==> src/rtl/fpu_pkg.sv <==
// Shared definitions for the FP issue stage: unit indices, funct5 codes,
// FSM state encoding and the funct5 -> unit lookup.
package fpu_pkg;

  localparam int FPU_NUNITS = 6;
  localparam int FPU_XLEN   = 32;

  localparam int U_FADD  = 0;
  localparam int U_FMUL  = 1;
  localparam int U_FDIV  = 2;
  localparam int U_FSQRT = 3;
  localparam int U_FCOMP = 4;
  localparam int U_FMISC = 5;

  localparam logic [4:0] F5_FADD   = 5'b00000;
  localparam logic [4:0] F5_FSUB   = 5'b00001;
  localparam logic [4:0] F5_FMUL   = 5'b00010;
  localparam logic [4:0] F5_FDIV   = 5'b00011;
  localparam logic [4:0] F5_FSQRT  = 5'b01011;
  localparam logic [4:0] F5_FCOMP  = 5'b10100;
  localparam logic [4:0] F5_FSGNJ  = 5'b00100;
  localparam logic [4:0] F5_FMINMX = 5'b00101;
  localparam logic [4:0] F5_FCVTWS = 5'b11000;
  localparam logic [4:0] F5_FCVTSW = 5'b11010;
  localparam logic [4:0] F5_FMVXW  = 5'b11100;
  localparam logic [4:0] F5_FMVWX  = 5'b11110;

  typedef enum logic [1:0] {
    ST_IDLE  = 2'd0,
    ST_ISSUE = 2'd1,
    ST_WAIT  = 2'd2,
    ST_RESP  = 2'd3
  } state_t;

  typedef struct packed {
    logic       legal;
    logic [2:0] index;
  } unit_sel_t;

  function automatic unit_sel_t unit_of(input logic [4:0] func5);
    unit_sel_t r;
    r.legal = 1'b1;
    r.index = 3'd0;
    case (func5)
      F5_FADD, F5_FSUB: r.index = 3'(U_FADD);
      F5_FMUL:          r.index = 3'(U_FMUL);
      F5_FDIV:          r.index = 3'(U_FDIV);
      F5_FSQRT:         r.index = 3'(U_FSQRT);
      F5_FCOMP:         r.index = 3'(U_FCOMP);
      F5_FSGNJ, F5_FMINMX, F5_FCVTWS,
      F5_FCVTSW, F5_FMVXW, F5_FMVWX:
                        r.index = 3'(U_FMISC);
      default:          r.legal = 1'b0;
    endcase
    return r;
  endfunction

endpackage

==> src/rtl/fpu_dispatch_if.sv <==
// Core-side request/response bundle of the FP issue stage.
// master = core (EX stage), slave = fpu_dispatch.
interface fpu_dispatch_if
  import fpu_pkg::*;
#(
  parameter int XLEN = FPU_XLEN
) ();

  logic            order;
  logic            accepted;
  logic            done;
  logic            busy;
  logic [XLEN-1:0] rs1;
  logic [XLEN-1:0] rs2;
  logic [6:0]      func7;
  logic [2:0]      func3;
  logic [XLEN-1:0] rd;
  logic            illegal;

  modport master (
    output order, rs1, rs2, func7, func3,
    input  accepted, done, busy, rd, illegal
  );

  modport slave (
    input  order, rs1, rs2, func7, func3,
    output accepted, done, busy, rd, illegal
  );

endinterface

==> src/rtl/fpu_unit_decode.sv <==
// Combinational funct7 -> {legal, one-hot unit select}. Only funct7[6:2]
// chooses the unit; the low bits carry the format and are ignored here.
module fpu_unit_decode
  import fpu_pkg::*;
#(
  parameter int NUNITS = FPU_NUNITS
) (
  input  logic [6:0]        func7,
  output logic              legal,
  output logic [NUNITS-1:0] sel
);

  unit_sel_t dec;
  logic      unused_func7;

  assign dec          = unit_of(func7[6:2]);
  assign legal        = dec.legal;
  assign unused_func7 = ^func7[1:0];

  genvar gi;
  generate
    for (gi = 0; gi < NUNITS; gi++) begin : g_sel
      assign sel[gi] = dec.legal && (dec.index == 3'(gi));
    end
  endgenerate

endmodule

==> src/rtl/fpu_dispatch.sv <==
// FP issue stage: latches one op, orders the decoded unit, returns its result
// with a one-cycle done pulse. Optional counters under FPU_PERF_CNT_EN.
module fpu_dispatch
  import fpu_pkg::*;
#(
  parameter int NUNITS = FPU_NUNITS,
  parameter int XLEN   = FPU_XLEN
) (
  input  logic                   clk,
  input  logic                   rst,
  fpu_dispatch_if.slave          core,
  output logic [XLEN-1:0]        u_rs1,
  output logic [XLEN-1:0]        u_rs2,
  output logic [2:0]             u_func3,
  output logic [4:0]             u_func5,
  output logic [NUNITS-1:0]      u_order,
  input  logic [NUNITS-1:0]      u_accepted,
  input  logic [NUNITS-1:0]      u_done,
  input  logic [NUNITS*XLEN-1:0] u_rd
`ifdef FPU_PERF_CNT_EN
  ,
  output logic [31:0]            perf_ops,
  output logic [31:0]            perf_busy
`endif
);

  state_t            state_reg;
  logic [NUNITS-1:0] sel_reg;
  logic [NUNITS-1:0] order_reg;
  logic [XLEN-1:0]   rs1_reg;
  logic [XLEN-1:0]   rs2_reg;
  logic [2:0]        func3_reg;
  logic [4:0]        func5_reg;
  logic [XLEN-1:0]   rd_reg;
  logic              done_reg;
  logic              illegal_reg;

  logic              dec_legal;
  logic [NUNITS-1:0] dec_sel;
  logic              sel_done;
  logic              sel_acc;
  logic [XLEN-1:0]   sel_rd;

  fpu_unit_decode #(
    .NUNITS (NUNITS)
  ) u_decode (
    .func7 (core.func7),
    .legal (dec_legal),
    .sel   (dec_sel)
  );

  // Masking with the latched select makes other units' handshakes invisible.
  assign sel_done = |(u_done & sel_reg);
  assign sel_acc  = |(u_accepted & sel_reg);

  always_comb begin
    sel_rd = '0;
    for (int i = 0; i < NUNITS; i++) begin
      if (sel_reg[i]) begin
        sel_rd = sel_rd | u_rd[XLEN*i +: XLEN];
      end
    end
  end

  always_ff @(posedge clk) begin
    if (rst) begin
      state_reg   <= ST_IDLE;
      sel_reg     <= '0;
      order_reg   <= '0;
      rs1_reg     <= '0;
      rs2_reg     <= '0;
      func3_reg   <= '0;
      func5_reg   <= '0;
      rd_reg      <= '0;
      done_reg    <= 1'b0;
      illegal_reg <= 1'b0;
    end else begin
      done_reg <= 1'b0;
      case (state_reg)
        ST_IDLE: begin
          if (core.order) begin
            rs1_reg   <= core.rs1;
            rs2_reg   <= core.rs2;
            func3_reg <= core.func3;
            func5_reg <= core.func7[6:2];
            sel_reg   <= dec_sel;
            if (dec_legal) begin
              order_reg <= dec_sel;
              state_reg <= ST_ISSUE;
            end else begin
              rd_reg      <= '0;
              illegal_reg <= 1'b1;
              done_reg    <= 1'b1;
              state_reg   <= ST_RESP;
            end
          end
        end
        ST_ISSUE: begin
          // A unit may finish in its accept cycle; done takes priority.
          if (sel_done) begin
            rd_reg      <= sel_rd;
            illegal_reg <= 1'b0;
            done_reg    <= 1'b1;
            order_reg   <= '0;
            state_reg   <= ST_RESP;
          end else if (sel_acc) begin
            order_reg <= '0;
            state_reg <= ST_WAIT;
          end
        end
        ST_WAIT: begin
          if (sel_done) begin
            rd_reg      <= sel_rd;
            illegal_reg <= 1'b0;
            done_reg    <= 1'b1;
            state_reg   <= ST_RESP;
          end
        end
        ST_RESP: begin
          state_reg <= ST_IDLE;
        end
        default: begin
          state_reg <= ST_IDLE;
        end
      endcase
    end
  end

  assign core.accepted = core.order && (state_reg == ST_IDLE);
  assign core.busy     = (state_reg != ST_IDLE);
  assign core.done     = done_reg;
  assign core.rd       = rd_reg;
  assign core.illegal  = illegal_reg;
  assign u_rs1         = rs1_reg;
  assign u_rs2         = rs2_reg;
  assign u_func3       = func3_reg;
  assign u_func5       = func5_reg;
  assign u_order       = order_reg;

`ifdef FPU_PERF_CNT_EN
  logic [31:0] perf_ops_reg;
  logic [31:0] perf_busy_reg;

  always_ff @(posedge clk) begin
    if (rst) begin
      perf_ops_reg  <= '0;
      perf_busy_reg <= '0;
    end else begin
      if (state_reg == ST_RESP) begin
        perf_ops_reg <= perf_ops_reg + 32'd1;
      end
      if (state_reg != ST_IDLE) begin
        perf_busy_reg <= perf_busy_reg + 32'd1;
      end
    end
  end

  assign perf_ops  = perf_ops_reg;
  assign perf_busy = perf_busy_reg;
`endif

endmodule

==> src/flat_wrapper.sv <==
// flat-port wrapper written by rule: the top's interface ports become plain ports
module fpu_dispatch_flat import fpu_pkg::*;
#(
  parameter int NUNITS = FPU_NUNITS,
  parameter int XLEN   = FPU_XLEN
)
  (clk, rst, u_rs1, u_rs2, u_func3, u_func5, u_order, u_accepted, u_done, u_rd, core_order, core_rs1, core_rs2, core_func7, core_func3, core_accepted, core_done, core_busy, core_rd, core_illegal);
  fpu_dispatch_if #(.XLEN(XLEN)) core_i ();
  input  logic clk;
  input  logic rst;
  output logic [XLEN-1:0] u_rs1;
  output logic [XLEN-1:0] u_rs2;
  output logic [2:0] u_func3;
  output logic [4:0] u_func5;
  output logic [NUNITS-1:0] u_order;
  input  logic [NUNITS-1:0] u_accepted;
  input  logic [NUNITS-1:0] u_done;
  input  logic [NUNITS*XLEN-1:0] u_rd;
  input wire logic [$bits(core_i.order)-1:0] core_order;
  input wire logic [$bits(core_i.rs1)-1:0] core_rs1;
  input wire logic [$bits(core_i.rs2)-1:0] core_rs2;
  input wire logic [$bits(core_i.func7)-1:0] core_func7;
  input wire logic [$bits(core_i.func3)-1:0] core_func3;
  output wire logic [$bits(core_i.accepted)-1:0] core_accepted;
  output wire logic [$bits(core_i.done)-1:0] core_done;
  output wire logic [$bits(core_i.busy)-1:0] core_busy;
  output wire logic [$bits(core_i.rd)-1:0] core_rd;
  output wire logic [$bits(core_i.illegal)-1:0] core_illegal;
  assign core_i.order = core_order;
  assign core_i.rs1 = core_rs1;
  assign core_i.rs2 = core_rs2;
  assign core_i.func7 = core_func7;
  assign core_i.func3 = core_func3;
  assign core_accepted = core_i.accepted;
  assign core_done = core_i.done;
  assign core_busy = core_i.busy;
  assign core_rd = core_i.rd;
  assign core_illegal = core_i.illegal;
  fpu_dispatch #(.NUNITS(NUNITS), .XLEN(XLEN)) u_core (.clk(clk), .rst(rst), .core(core_i), .u_rs1(u_rs1), .u_rs2(u_rs2), .u_func3(u_func3), .u_func5(u_func5), .u_order(u_order), .u_accepted(u_accepted), .u_done(u_done), .u_rd(u_rd));
endmodule
==> config.mk <==
export PLATFORM = ihp-sg13g2
export DESIGN_NAME = fpu_dispatch_flat
export DESIGN_NICKNAME = d
export VERILOG_FILES = /design/src/rtl/fpu_pkg.sv /design/src/rtl/fpu_dispatch_if.sv /design/src/rtl/fpu_unit_decode.sv /design/src/rtl/fpu_dispatch.sv /design/src/flat_wrapper.sv
export SDC_FILE = /design/constraint.sdc
export NUM_CORES = 1
export LEC_CHECK = 0
export BUFFER_PORTS_ARGS = -buffer_cell sg13g2_buf_2
export CAP_MARGIN = 10
export CORE_MARGIN = 20
export CORE_UTILIZATION = 50
export CTS_CLUSTER_DIAMETER = 120
export CTS_CLUSTER_SIZE = 4
export DETAILED_ROUTE_END_ITERATION = 16
export MAX_ROUTING_LAYER = Metal4
export PLACE_DENSITY = 0.95
export SLEW_MARGIN = 0
export SYNTH_ARGS = -nofsm -noshare
export SYNTH_HDL_FRONTEND = slang
export SYNTH_HIERARCHICAL = 1
export SYNTH_SLANG_ARGS = --single-unit
==> constraint.sdc <==
create_clock -name clk -period 2.5 [get_ports clk]
set_input_delay 0.5 -clock clk [delete_from_list [all_inputs] [get_ports clk]]
set_output_delay 0.5 -clock clk [all_outputs]
set_load 0.1 [all_outputs]
-- Word level (Yosys, flattened, before mapping)
Index checks and enable logic that the tools add are counted.
- register bits: 120
- input port bits: 281
- logic and storage cells: 95
- eq/ne operators: 25
- multiplexer cells: 31
- bitwise logic cells: 7
- reductions and logical operators: 22
- operators by type and width (kind ; number):
    32-bit 2-to-1 mux ; 9
    32-bit OR ; 5
    32-bit case mux with 2 select lines ; 1
    5-bit == test, second input constant ; 5
    6-bit 2-to-1 mux ; 4
    6-bit OR reduction ; 3
    3-bit case mux with 5 select lines ; 1
    6-bit bitwise AND ; 2
    6-bit case mux with 2 select lines ; 1
    12-bit OR reduction ; 1
    5-bit by 2-bit == test with 1-bit output, second input constant ; 2
    5-bit by 3-bit == test with 1-bit output, second input constant ; 2
    2-bit 2-to-1 mux ; 5
    2-bit case mux with 4 select lines ; 1
    4-bit AND reduction ; 2
    1-bit logical AND ; 7
    1-bit 2-to-1 mux ; 7
    3-bit by 2-bit == test with 1-bit output, second input constant ; 2
    3-bit == test, second input constant ; 2
    2-bit by 1-bit inequality test with 1-bit output, second input constant ; 3
    2-bit nonzero test ; 3
    5-bit by 1-bit == test with 1-bit output, second input constant ; 1
    5-bit by 4-bit == test with 1-bit output, second input constant ; 1
    5-bit zero test ; 1
    11 further kinds ; 14

-- Longest topological paths before layout
Gate-level depths: netlist (run 1).
- depth in word-level cells: 13
- gate-level depth with buffers: 10
- gate-level depth less buffers: 7

-- Cells and area by module
Netlist (run 1), hierarchy kept.
- modules (own cells, without submodules) (module ; instances ; cells an instance ; area each (µm²)):
    fpu_dispatch ; 1 ; 667 ; 11077.9
    fpu_unit_decode ; 1 ; 20 ; 179.6

-- Worst setup path after synthesis (run 1)
Ideal clock, no wire load.
- path type: input to output
- start: in core_order
- end: out core_accepted
- data arrival time: 1.098 ns
- path slack: 0.902 ns
- stages: 4
- buffers on the path: 2
- cells stage by stage: nand2_1 -> buf_8 -> inv_4 -> buf_1
- word-level cells in the longest chain between the ends: 1
- ends and longest elaborated chain (what ; RTL line ; text):
    start, declared ; flat_wrapper.sv:19 ; input wire logic [$bits(core_i.order)-1:0] core_order;
    1-bit logical AND ; fpu_dispatch.sv:129 ; assign core.accepted = core.order && (state_reg == ST_IDLE);
    end, declared ; flat_wrapper.sv:24 ; output wire logic [$bits(core_i.accepted)-1:0] core_accepted;
No other way between the ends.

-- Final worst setup path (run 1)
- start: reg u_core.state_reg[0]
- end: out core_accepted
- word-level cells in the longest chain between the ends: 2
- ends and longest elaborated chain (what ; RTL line ; text):
    start, declared ; fpu_dispatch.sv:27 ; state_t state_reg;
    start signal, assigned ; fpu_dispatch.sv:67 ; state_reg <= ST_IDLE;
    start signal, assigned ; fpu_dispatch.sv:89 ; state_reg <= ST_ISSUE;
    start signal, assigned ; fpu_dispatch.sv:94 ; state_reg <= ST_RESP;
    2-bit zero test ; fpu_dispatch.sv:129 ;
    1-bit logical AND ; fpu_dispatch.sv:129 ;
No other way between the ends.

==> summary.json, run 1 <==
{
  "cts": {
    "cts_num_sinks": 120,
    "cts-hold-fix-buffers": 0,
    "cts.repair.resized": 0,
    "cts_made_buffers": 49,
    "htree_num_levels": 5,
    "cts.path.max_buffers": 3,
    "tritoncts": "built",
    "clock_latency_late_sink_ns": 0.36,
    "clkTransAtPathRegs_ns": 0.02,
    "cts_post_setup_buffers_inserted": 0,
    "root_buffer": "buf_8"
  },
  "sta": {
    "finalHoldViolCount": 0,
    "max_freq_mhz": 535,
    "worst_slack_ns": 0.631,
    "unrepaired_setup_endpoints_after_global_routing": "no",
    "timing.clock.skew_ns": 0.00510,
    "headroom_to_the_max_slew_limit_pct": 85.3,
    "report.final.setup_viol": 0,
    "timing.final.crit_period_ns": 1.87,
    "worst_hold_slack_ns": 0.281,
    "final.period_utilization_pct": 74.7,
    "worstMarginPinSlew_ns": 0.368,
    "tns_ns": 0,
    "drv_slew": 0,
    "drv_fanout": 1
  },
  "yosys": {
    "synthesis.area_per_instance_um2": 16.4,
    "yosys_warnings": 5,
    "synth_comb_area_leader": "compound AO/OA/AOI/OAI gates",
    "simple_gate_share_of_the_synthesized_area_pct": 18.6,
    "synthMuxAreaShare_pct": 0.967,
    "synth_seq_area_share_pct": 52.2,
    "postSynthRegisterBits": 120,
    "synthTopCellsByArea": "dfrbpq_1, nand2_1, a22oi_1",
    "netlist_instances": 687,
    "synthDominantCellAreaShare_pct": 52.2,
    "synth-xor-area-share_pct": 0.129,
    "compound_gate_fraction_of_synth_area_pct": 21.0,
    "synth_top_area_cell": "dfrbpq_1",
    "synth_top_flop_cell": "dfrbpq_1",
    "synth_area_um2": 11300,
    "synth_cell_type_count": 28
  },
  "power": {
    "vdd_drop_max_mv": 6.74,
    "leakage_nw": 416,
    "cellPowerDensity_nw_per_um2": 385
  },
  "die": {
    "ios": 395,
    "tapCellCount": 0,
    "initial_core_util_pct": 52.3,
    "fp.dieH_um": 190,
    "dieArea_um2": 36100,
    "core_area_um2": 21500,
    "dieWidth_um": 190,
    "floorplan.rows": 38
  },
  "placement": {
    "dp_worst_setup_slack_ns": 0.506,
    "hpwlAfterDp_um": 31800,
    "gp_routability_congestion": 0.813,
    "port-buffer-count": 392,
    "placement.cell_area_um2": 15600
  },
  "worst_setup_path": {
    "cp_top_family": "buffers and inverters",
    "timing.setup.critical_path_class": "flip-flop to output port",
    "cp_num_buf_inv": 3,
    "worst_path_max_delay_cell": "nand2_1",
    "critPathLaunchType": "flip-flop",
    "cp_data_arrival_time_ns": 1.37,
    "critical-path-max-stage-delay_ns": 0.24,
    "worstPathMaxFanout": 8,
    "critical_path.cell_chain": "nor2_2, nand2_1, inv_4, buf_1, buf_16",
    "worst-endpoint-required_ns": 2.00,
    "cp_endpoint_kind": "output port"
  },
  "finish": {
    "final_common_cell": "buf_2",
    "post_route_cells_drive_above_1_share_pct": 37.4,
    "area_growth_pct": 51.9,
    "most-common-layout-cells": "buf_2, nand2_1, dfrbpq_1, tiehi, a21oi_1",
    "postLayoutCoreUtil_pct": 79.5,
    "finish.instance_area_um2": 17100,
    "finish.net_count": 1548,
    "antenna_cell_count": 0
  },
  "worst_hold_path": {
    "worstHoldPathType": "flip-flop to flip-flop"
  },
  "route": {
    "via_count": 7206,
    "detail_route.drc_violations": 0,
    "dr.pass1.iters": 4,
    "drt-total-wl_um": 37800,
    "route.detailed.vias_per_inst": 5.66,
    "drt-wirelength-per-cell_um": 29.7,
    "antenna_violating_nets_post_route": 0,
    "detail_route.iter0.violations": 645
  },
  "global_route": {
    "grtUsageTotal_pct": 18.7,
    "grt_antenna_before_repair": 0,
    "first_pass_grt_wire_length_um": 54200,
    "via_count_of_the_first_global_routing_pass": 7054,
    "grt_overflow": 0,
    "grt_start_max_net_pins": 17
  },
  "status": {
    "violations": "max-fanout violations",
    "outcome": "finished, violations left"
  },
  "job": {
    "drv_cap": 0
  }
}
path summary, 6_finish.rpt:
check | startpoint | endpoint | slack (ns) | cells past startpoint
setup / recovery | u_core/state_reg[0]$_SDFFE_PP0P_ | core_accepted | 0.63 | 5
hold / removal | u_core/core.rd[5]$_SDFFE_PP0P_ | u_core/core.rd[5]$_SDFFE_PP0P_ | 0.28 | 2
setup reg to reg | u_core/sel_reg[5]$_SDFFE_PP0P_ | u_core/core.rd[1]$_SDFFE_PP0P_ | 0.80 | 9
hold reg to reg | u_core/core.rd[5]$_SDFFE_PP0P_ | u_core/core.rd[5]$_SDFFE_PP0P_ | 0.28 | 2
layer usage:
metal,global-route usage [%],vias to the layer above,routed length (um)
Metal5,-,-,0
Metal1,-,3558,-
Metal2,35.0,3279,19400
Metal3,20.1,369,16200
Metal4,0.569,0,2110
layout make-up:
cell class / count / area (um2)
clock inverter: 8 / 43.5
sequential: 120 / 5880
timing repair buffer: 473 / 4180
fill: 887 / 4410
tie: 120 / 871
clock buffer: 49 / 1500
inverter: 8 / 49.0
multi-input combinational: 495 / 4580
stage by stage:
step,power (W),cells
2_1_floorplan,0.00361,806
3_3_place_gp,0.00391,1216
3_5_place_dp,0.00394,1216
4_1_cts,0.00659,1273
5_1_grt,0.00676,1273
6_report,0.00658,1273
worst reg2reg max path: cells and delay by family, from the launching register on:
kind / cells / stage delay (ns)
buf+inv: 5 / 1.02
compound gates: 3 / 0.29
flops: 1 / 0.19
simple gates: 1 / 0.08
cells in the mapped netlist (5+ instances only):
| master | n |
|---|---|
| a21oi_1 | 82 |
| a221oi_1 | 34 |
| a22oi_1 | 71 |
| and2_1 | 7 |
| buf_1 | 34 |
| buf_2 | 14 |
| buf_4 | 5 |
| buf_8 | 7 |
| dfrbpq_1 | 120 |
| inv_1 | 7 |
| mux2_1 | 6 |
| nand2_1 | 198 |
| nand2_2 | 30 |
| nor2_1 | 7 |
| nor2b_1 | 8 |
| o21ai_1 | 36 |
report_power, final:
group,switching (W),internal [W],total (W)
Combinational,0.000799,0.000307,0.00111
Sequential,0.0000482,0.00278,0.00282
Clock,0.000751,0.00190,0.00265
cell families (layout without fill, tap and decap cells):
| family | count (synthesis) | count (layout) |
|---|---|---|
| buffers and inverters | 71 | 538 |
| AO/OA/AOI/OAI | 225 | 225 |
| multiplexers | 6 | 6 |
| other | 1 | 120 |
| flip-flops | 120 | 120 |
| AND/OR/NAND/NOR | 263 | 263 |
| XOR/XNOR | 1 | 1 |
Note: power is estimated with default switching activity, not from simulation.
==> inputs of run 2 (changes only) <==
--- a/config.mk
+++ b/config.mk
@@ -5,15 +5,16 @@
 export SDC_FILE = /design/constraint.sdc
 export NUM_CORES = 1
 export LEC_CHECK = 0
+export ABC_AREA = 1
 export BUFFER_PORTS_ARGS = -buffer_cell sg13g2_buf_2
 export CAP_MARGIN = 10
 export CORE_MARGIN = 20
-export CORE_UTILIZATION = 50
+export CORE_UTILIZATION = 43
 export CTS_CLUSTER_DIAMETER = 120
 export CTS_CLUSTER_SIZE = 4
 export DETAILED_ROUTE_END_ITERATION = 16
 export MAX_ROUTING_LAYER = Metal4
-export PLACE_DENSITY = 0.95
+export PLACE_DENSITY = 0.87
 export SLEW_MARGIN = 0
 export SYNTH_ARGS = -nofsm -noshare
 export SYNTH_HDL_FRONTEND = slang
==> constraint.sdc (replaced) <==
create_clock -name clk -period 1.55 [get_ports clk]
set_input_delay 0.31 -clock clk [delete_from_list [all_inputs] [get_ports clk]]
set_output_delay 0.31 -clock clk [all_outputs]
set_load 0.1 [all_outputs]
==> summary.json, run 2 <==
{
  "placement": {
    "port-buffer-count": {"value": 392, "change": "unchanged"},
    "place.detailed.instances": {"value": 1522, "change": "was 1,216"},
    "gp_routability_congestion": {"value": 0.799, "change": "was 0.813"},
    "hpwlAfterDp": {"value": 34400, "unit": "um", "change": "was 31,800 um"}
  },
  "route": {
    "wl_metal3": {"value": 19600, "unit": "um", "change": "was 16,200 um"},
    "route.detailed.vias_per_inst": {"value": 5.15, "change": "was 5.66"},
    "dr.pass1.iters": {"value": 4, "change": "unchanged"},
    "drt-metal2-wl": {"value": 19500, "unit": "um", "change": "was 19,400 um"},
    "detail_route.drc_violations": {"value": 0, "change": "unchanged"},
    "detail_route.iter0.violations": {"value": 462, "change": "was 645"},
    "metal4_wirelength": {"value": 1870, "unit": "um", "change": "was 2110 um"},
    "drt-total-wl": {"value": 41000, "unit": "um", "change": "was 37,800 um"},
    "antenna_violating_nets_post_route": {"value": 0, "change": "unchanged"},
    "drt-wirelength-per-cell": {"value": 25.9, "unit": "um", "change": "was 29.7 um"},
    "via_count": {"value": 8143, "change": "was 7,206"}
  },
  "sta": {
    "drv_fanout": {"value": 1, "change": "unchanged"},
    "final.period_utilization_pct": 95.0,
    "drv_slew": {"value": 0, "change": "unchanged"},
    "headroom_to_the_max_slew_limit": {"value": 86.2, "unit": "%", "change": "was 85.3%"},
    "worstMarginPinSlew": {"value": 0.346, "unit": "ns", "change": "was 0.368 ns"},
    "unrepaired_setup_endpoints_after_global_routing": {"value": "yes", "change": "was no"},
    "timing.clock.skew": {"value": 0.00526, "unit": "ns", "change": "was 0.00510 ns"},
    "report.final.setup_viol": {"value": 0, "change": "unchanged"},
    "max_freq_mhz": 679,
    "finalHoldViolCount": {"value": 0, "change": "unchanged"},
    "tns": {"value": 0, "unit": "ns", "change": "unchanged"},
    "timing.final.crit_period_ns": 1.47,
    "worst_hold_slack": {"value": 0.111, "unit": "ns", "change": "was 0.281 ns"}
  },
  "job": {
    "drv_cap": {"value": 0, "change": "unchanged"}
  },
  "yosys": {
    "netlist_instances": {"value": 968, "change": "was 687"},
    "synthDominantCellAreaShare": {"value": 46.9, "unit": "%", "change": "was 52.2%"},
    "postSynthRegisterBits": {"value": 120, "change": "unchanged"},
    "synthTopCellsByArea": {"value": "dfrbpq_1, nand2_1, o21ai_1", "change": "was dfrbpq_1, nand2_1, a22oi_1"},
    "yosys_warnings": {"value": 5, "change": "unchanged"},
    "synth_seq_area_share": {"value": 46.9, "unit": "%", "change": "was 52.2%"},
    "most_instantiated_library_cell_after_synthesis": {"value": "nand2_1", "change": "unchanged"},
    "synth_top_flop_cell": {"value": "dfrbpq_1", "change": "unchanged"},
    "synth_area": {"value": 12500, "unit": "um2", "change": "was 11,300 um2"},
    "synthesis.area_per_instance": {"value": 13.0, "unit": "um2", "change": "was 16.4 um2"},
    "synth_top_area_cell": {"value": "dfrbpq_1", "change": "unchanged"},
    "synth_common_cells": {"value": "nand2_1, inv_1, o21ai_1, dfrbpq_1, a21oi_1", "change": "was nand2_1, dfrbpq_1, a21oi_1, a22oi_1, o21ai_1"},
    "synth_cell_type_count": {"value": 20, "change": "was 28"}
  },
  "die": {
    "fp.dieH": {"value": 211, "unit": "um", "change": "was 190 um"},
    "ios": {"value": 395, "change": "unchanged"},
    "floorplan.rows": {"value": 44, "change": "was 38"},
    "core_area": {"value": 28300, "unit": "um2", "change": "was 21,500 um2"},
    "tapCellCount": {"value": 0, "change": "unchanged"},
    "initial_core_util": {"value": 44.3, "unit": "%", "change": "was 52.3%"},
    "dieArea": {"value": 44400, "unit": "um2", "change": "was 36,100 um2"},
    "dieWidth": {"value": 211, "unit": "um", "change": "was 190 um"}
  },
  "cts": {
    "tritoncts": {"value": "built", "change": "unchanged"},
    "clkTransAtPathRegs": {"value": 0.02, "unit": "ns", "change": "about the same"},
    "root_buffer": {"value": "buf_8", "change": "unchanged"},
    "htree_num_levels": {"value": 5, "change": "unchanged"},
    "clock_latency_late_sink": {"value": 0.36, "unit": "ns", "change": "about the same"},
    "cts_made_buffers": {"value": 49, "change": "unchanged"},
    "cts-hold-fix-buffers": {"value": 0, "change": "unchanged"},
    "cts.path.max_buffers": {"value": 3, "change": "unchanged"},
    "cts_num_sinks": {"value": 120, "change": "unchanged"}
  },
  "finish": {
    "finish.net_count": {"value": 1855, "change": "was 1,548"},
    "antenna_cell_count": {"value": 0, "change": "unchanged"},
    "final_common_cell": {"value": "buf_2", "change": "unchanged"},
    "most-common-layout-cells": {"value": "buf_2, nand2_1, inv_1", "change": "was buf_2, nand2_1, dfrbpq_1, tiehi, a21oi_1"},
    "area_growth": {"value": 49.8, "unit": "%", "change": "was 51.9%"},
    "post_route_cells_drive_above_1_share": {"value": 29.9, "unit": "%", "change": "was 37.4%"},
    "multi_input_area": {"value": 5000, "unit": "um2", "change": "was 4580 um2"},
    "sequential_cell_area": {"value": 5880, "unit": "um2", "change": "unchanged"},
    "layoutNonFillerInstCount": {"value": 1580, "change": "was 1,273"},
    "num-fill-cells": {"value": 1458, "change": "was 887"}
  },
  "worst_setup_path": {
    "cp_endpoint_kind": {"value": "output port", "change": "unchanged"},
    "critPathLaunchType": {"value": "flip-flop", "change": "unchanged"},
    "crit-reg2reg-capture": {"value": "u_core/core.rd[6]$_SDFFE_PP0P_", "change": "was u_core/core.rd[1]$_SDFFE_PP0P_"},
    "ff2ff_path_depth": {"value": 8, "change": "was 9"},
    "timing.setup.critical_path_class": {"value": "flip-flop to output port", "change": "unchanged"},
    "cp_data_arrival_time": {"value": 1.16, "unit": "ns", "change": "was 1.37 ns"},
    "timing.rr.start": {"value": "u_core/state_reg[1]$_SDFFE_PP0P_", "change": "was u_core/sel_reg[5]$_SDFFE_PP0P_"},
    "worstPathMaxFanout": {"value": 7, "change": "was 8"},
    "worst-r2r-setup-slack": {"value": 0.15, "unit": "ns", "change": "was 0.80 ns"},
    "worst-endpoint-required": {"value": 1.24, "unit": "ns", "change": "was 2.00 ns"}
  },
  "global_route": {
    "via_count_of_the_first_global_routing_pass": {"value": 8214, "change": "was 7,054"},
    "first_pass_grt_wire_length": {"value": 59800, "unit": "um", "change": "was 54,200 um"},
    "grt_overflow": {"value": 0, "change": "unchanged"},
    "grt_antenna_before_repair": {"value": 0, "change": "unchanged"},
    "grt_start_max_net_pins": {"value": 17, "change": "unchanged"},
    "grtUsageTotal": {"value": 16.7, "unit": "%", "change": "was 18.7%"}
  },
  "worst_hold_path": {
    "min_delay_path_depth": {"value": 3, "change": "was 2"},
    "worstHoldPathType": {"value": "primary input to flip-flop", "change": "was flip-flop to flip-flop"},
    "min_delay_endpoint": {"value": "u_core/u_rs1[13]$_SDFFE_PP0P_", "change": "was u_core/core.rd[5]$_SDFFE_PP0P_"},
    "timing.hold.worst.start": {"value": "core_rs1[13]", "change": "was u_core/core.rd[5]$_SDFFE_PP0P_"}
  },
  "power": {
    "totalPowerFinal": {"value": 0.0140, "unit": "W", "change": "was 0.00658 W"},
    "leakage": {"value": 729, "unit": "nW", "change": "was 416 nW"},
    "vdd_drop_max": {"value": 10.8, "unit": "mV", "change": "was 6.74 mV"},
    "cellPowerDensity": {"value": 743, "unit": "nW/um2", "change": "was 385 nW/um2"}
  },
  "status": {
    "outcome": {"value": "finished, violations left", "change": "unchanged"},
    "violations": {"value": "max-fanout violations", "change": "unchanged"}
  }
}
-- run 2: kinds of logic after synthesis --
| group | count (synthesis) | synth area share (%) |
|---|---|---|
| buffers and inverters | 250 | 13.2 |
| and+or+nand+nor | 341 | 21.4 |
| DFF | 120 | 46.9 |
| other | 1 | 0.0579 |
| AOI/OAI and AO/OA | 256 | 18.5 |
-- run 2: metal layers --
| layer | track usage (%) | share of wire (%) | vias up |
|---|---|---|---|
| Metal1 | - | - | 4244 |
| Metal2 | 28.3 | 48 | 3586 |
| Metal3 | 20.6 | 48 | 313 |
| Metal4 | 0.239 | 4.6 | 0 |
| Metal5 | - | 0 | - |
-- run 2: power breakdown --
group	internal [W]	switching, W	total, W
combinational	0.00116	0.00335	0.00451
clock	0.00307	0.00122	0.00429
sequential	0.00494	0.000225	0.00516
-- run 2: critical path: stages, from the launching register on --
cell and delay, ns:
dfrbpq_1 0.20, nor2_2 0.09, inv_2 0.04, nor2_2 0.12, buf_8 0.12, buf_2 0.12
buf_16 0.10
-- run 2: cell type report --
type / instances / area share [%]
Tie cell: 120 / 4.63
Clock buffer: 49 / 8.00
Multi-Input combinational cell: 597 / 26.6
Inverter: 190 / 5.58
Clock inverter: 8 / 0.232
Sequential cell: 120 / 31.3
Timing Repair Buffer: 496 / 23.6
-- run 2: repair_timing --
item | 4_1_cts | 5_1_grt
gates resized for setup | 1 | 3
pin swaps | 1 | 0
endpoints found under the setup margin | 1 | 3
setup buffers | 1 | 0
-- run 2: stage by stage --
step / area, um2 / util (%) / setup WS (ns)
final: 18800 / 66.3 / 0.0777
after global routing: 18800 / 66.3 / -0.0288
after CTS: 18800 / 66.3 / 0.00968
after detailed placement: 17200 / 60.8 / -0.0123
after global placement: 17200 / 60.8 / 0.0163
after floorplan: 13400 / - / 0.328
-- run 2: how the worst max path moves through the flow --
stage	endpoint	from	cells after the start	slack (ns)
after CTS	core_accepted	u_core/state_reg[1]$_SDFFE_PP0P_	6	0.01
final	core_accepted	u_core/state_reg[1]$_SDFFE_PP0P_	6	0.08
after global routing	core_accepted	u_core/state_reg[1]$_SDFFE_PP0P_	6	-0.03
after global placement	u_core/core.rd[22]$_SDFFE_PP0P_	core_func7[5]	12	0.02
after detailed placement	u_core/core.rd[9]$_SDFFE_PP0P_	core_func7[5]	12	-0.01
after floorplan	u_core/u_order[1]$_SDFFE_PP0P_	core_func7[5]	10	0.33
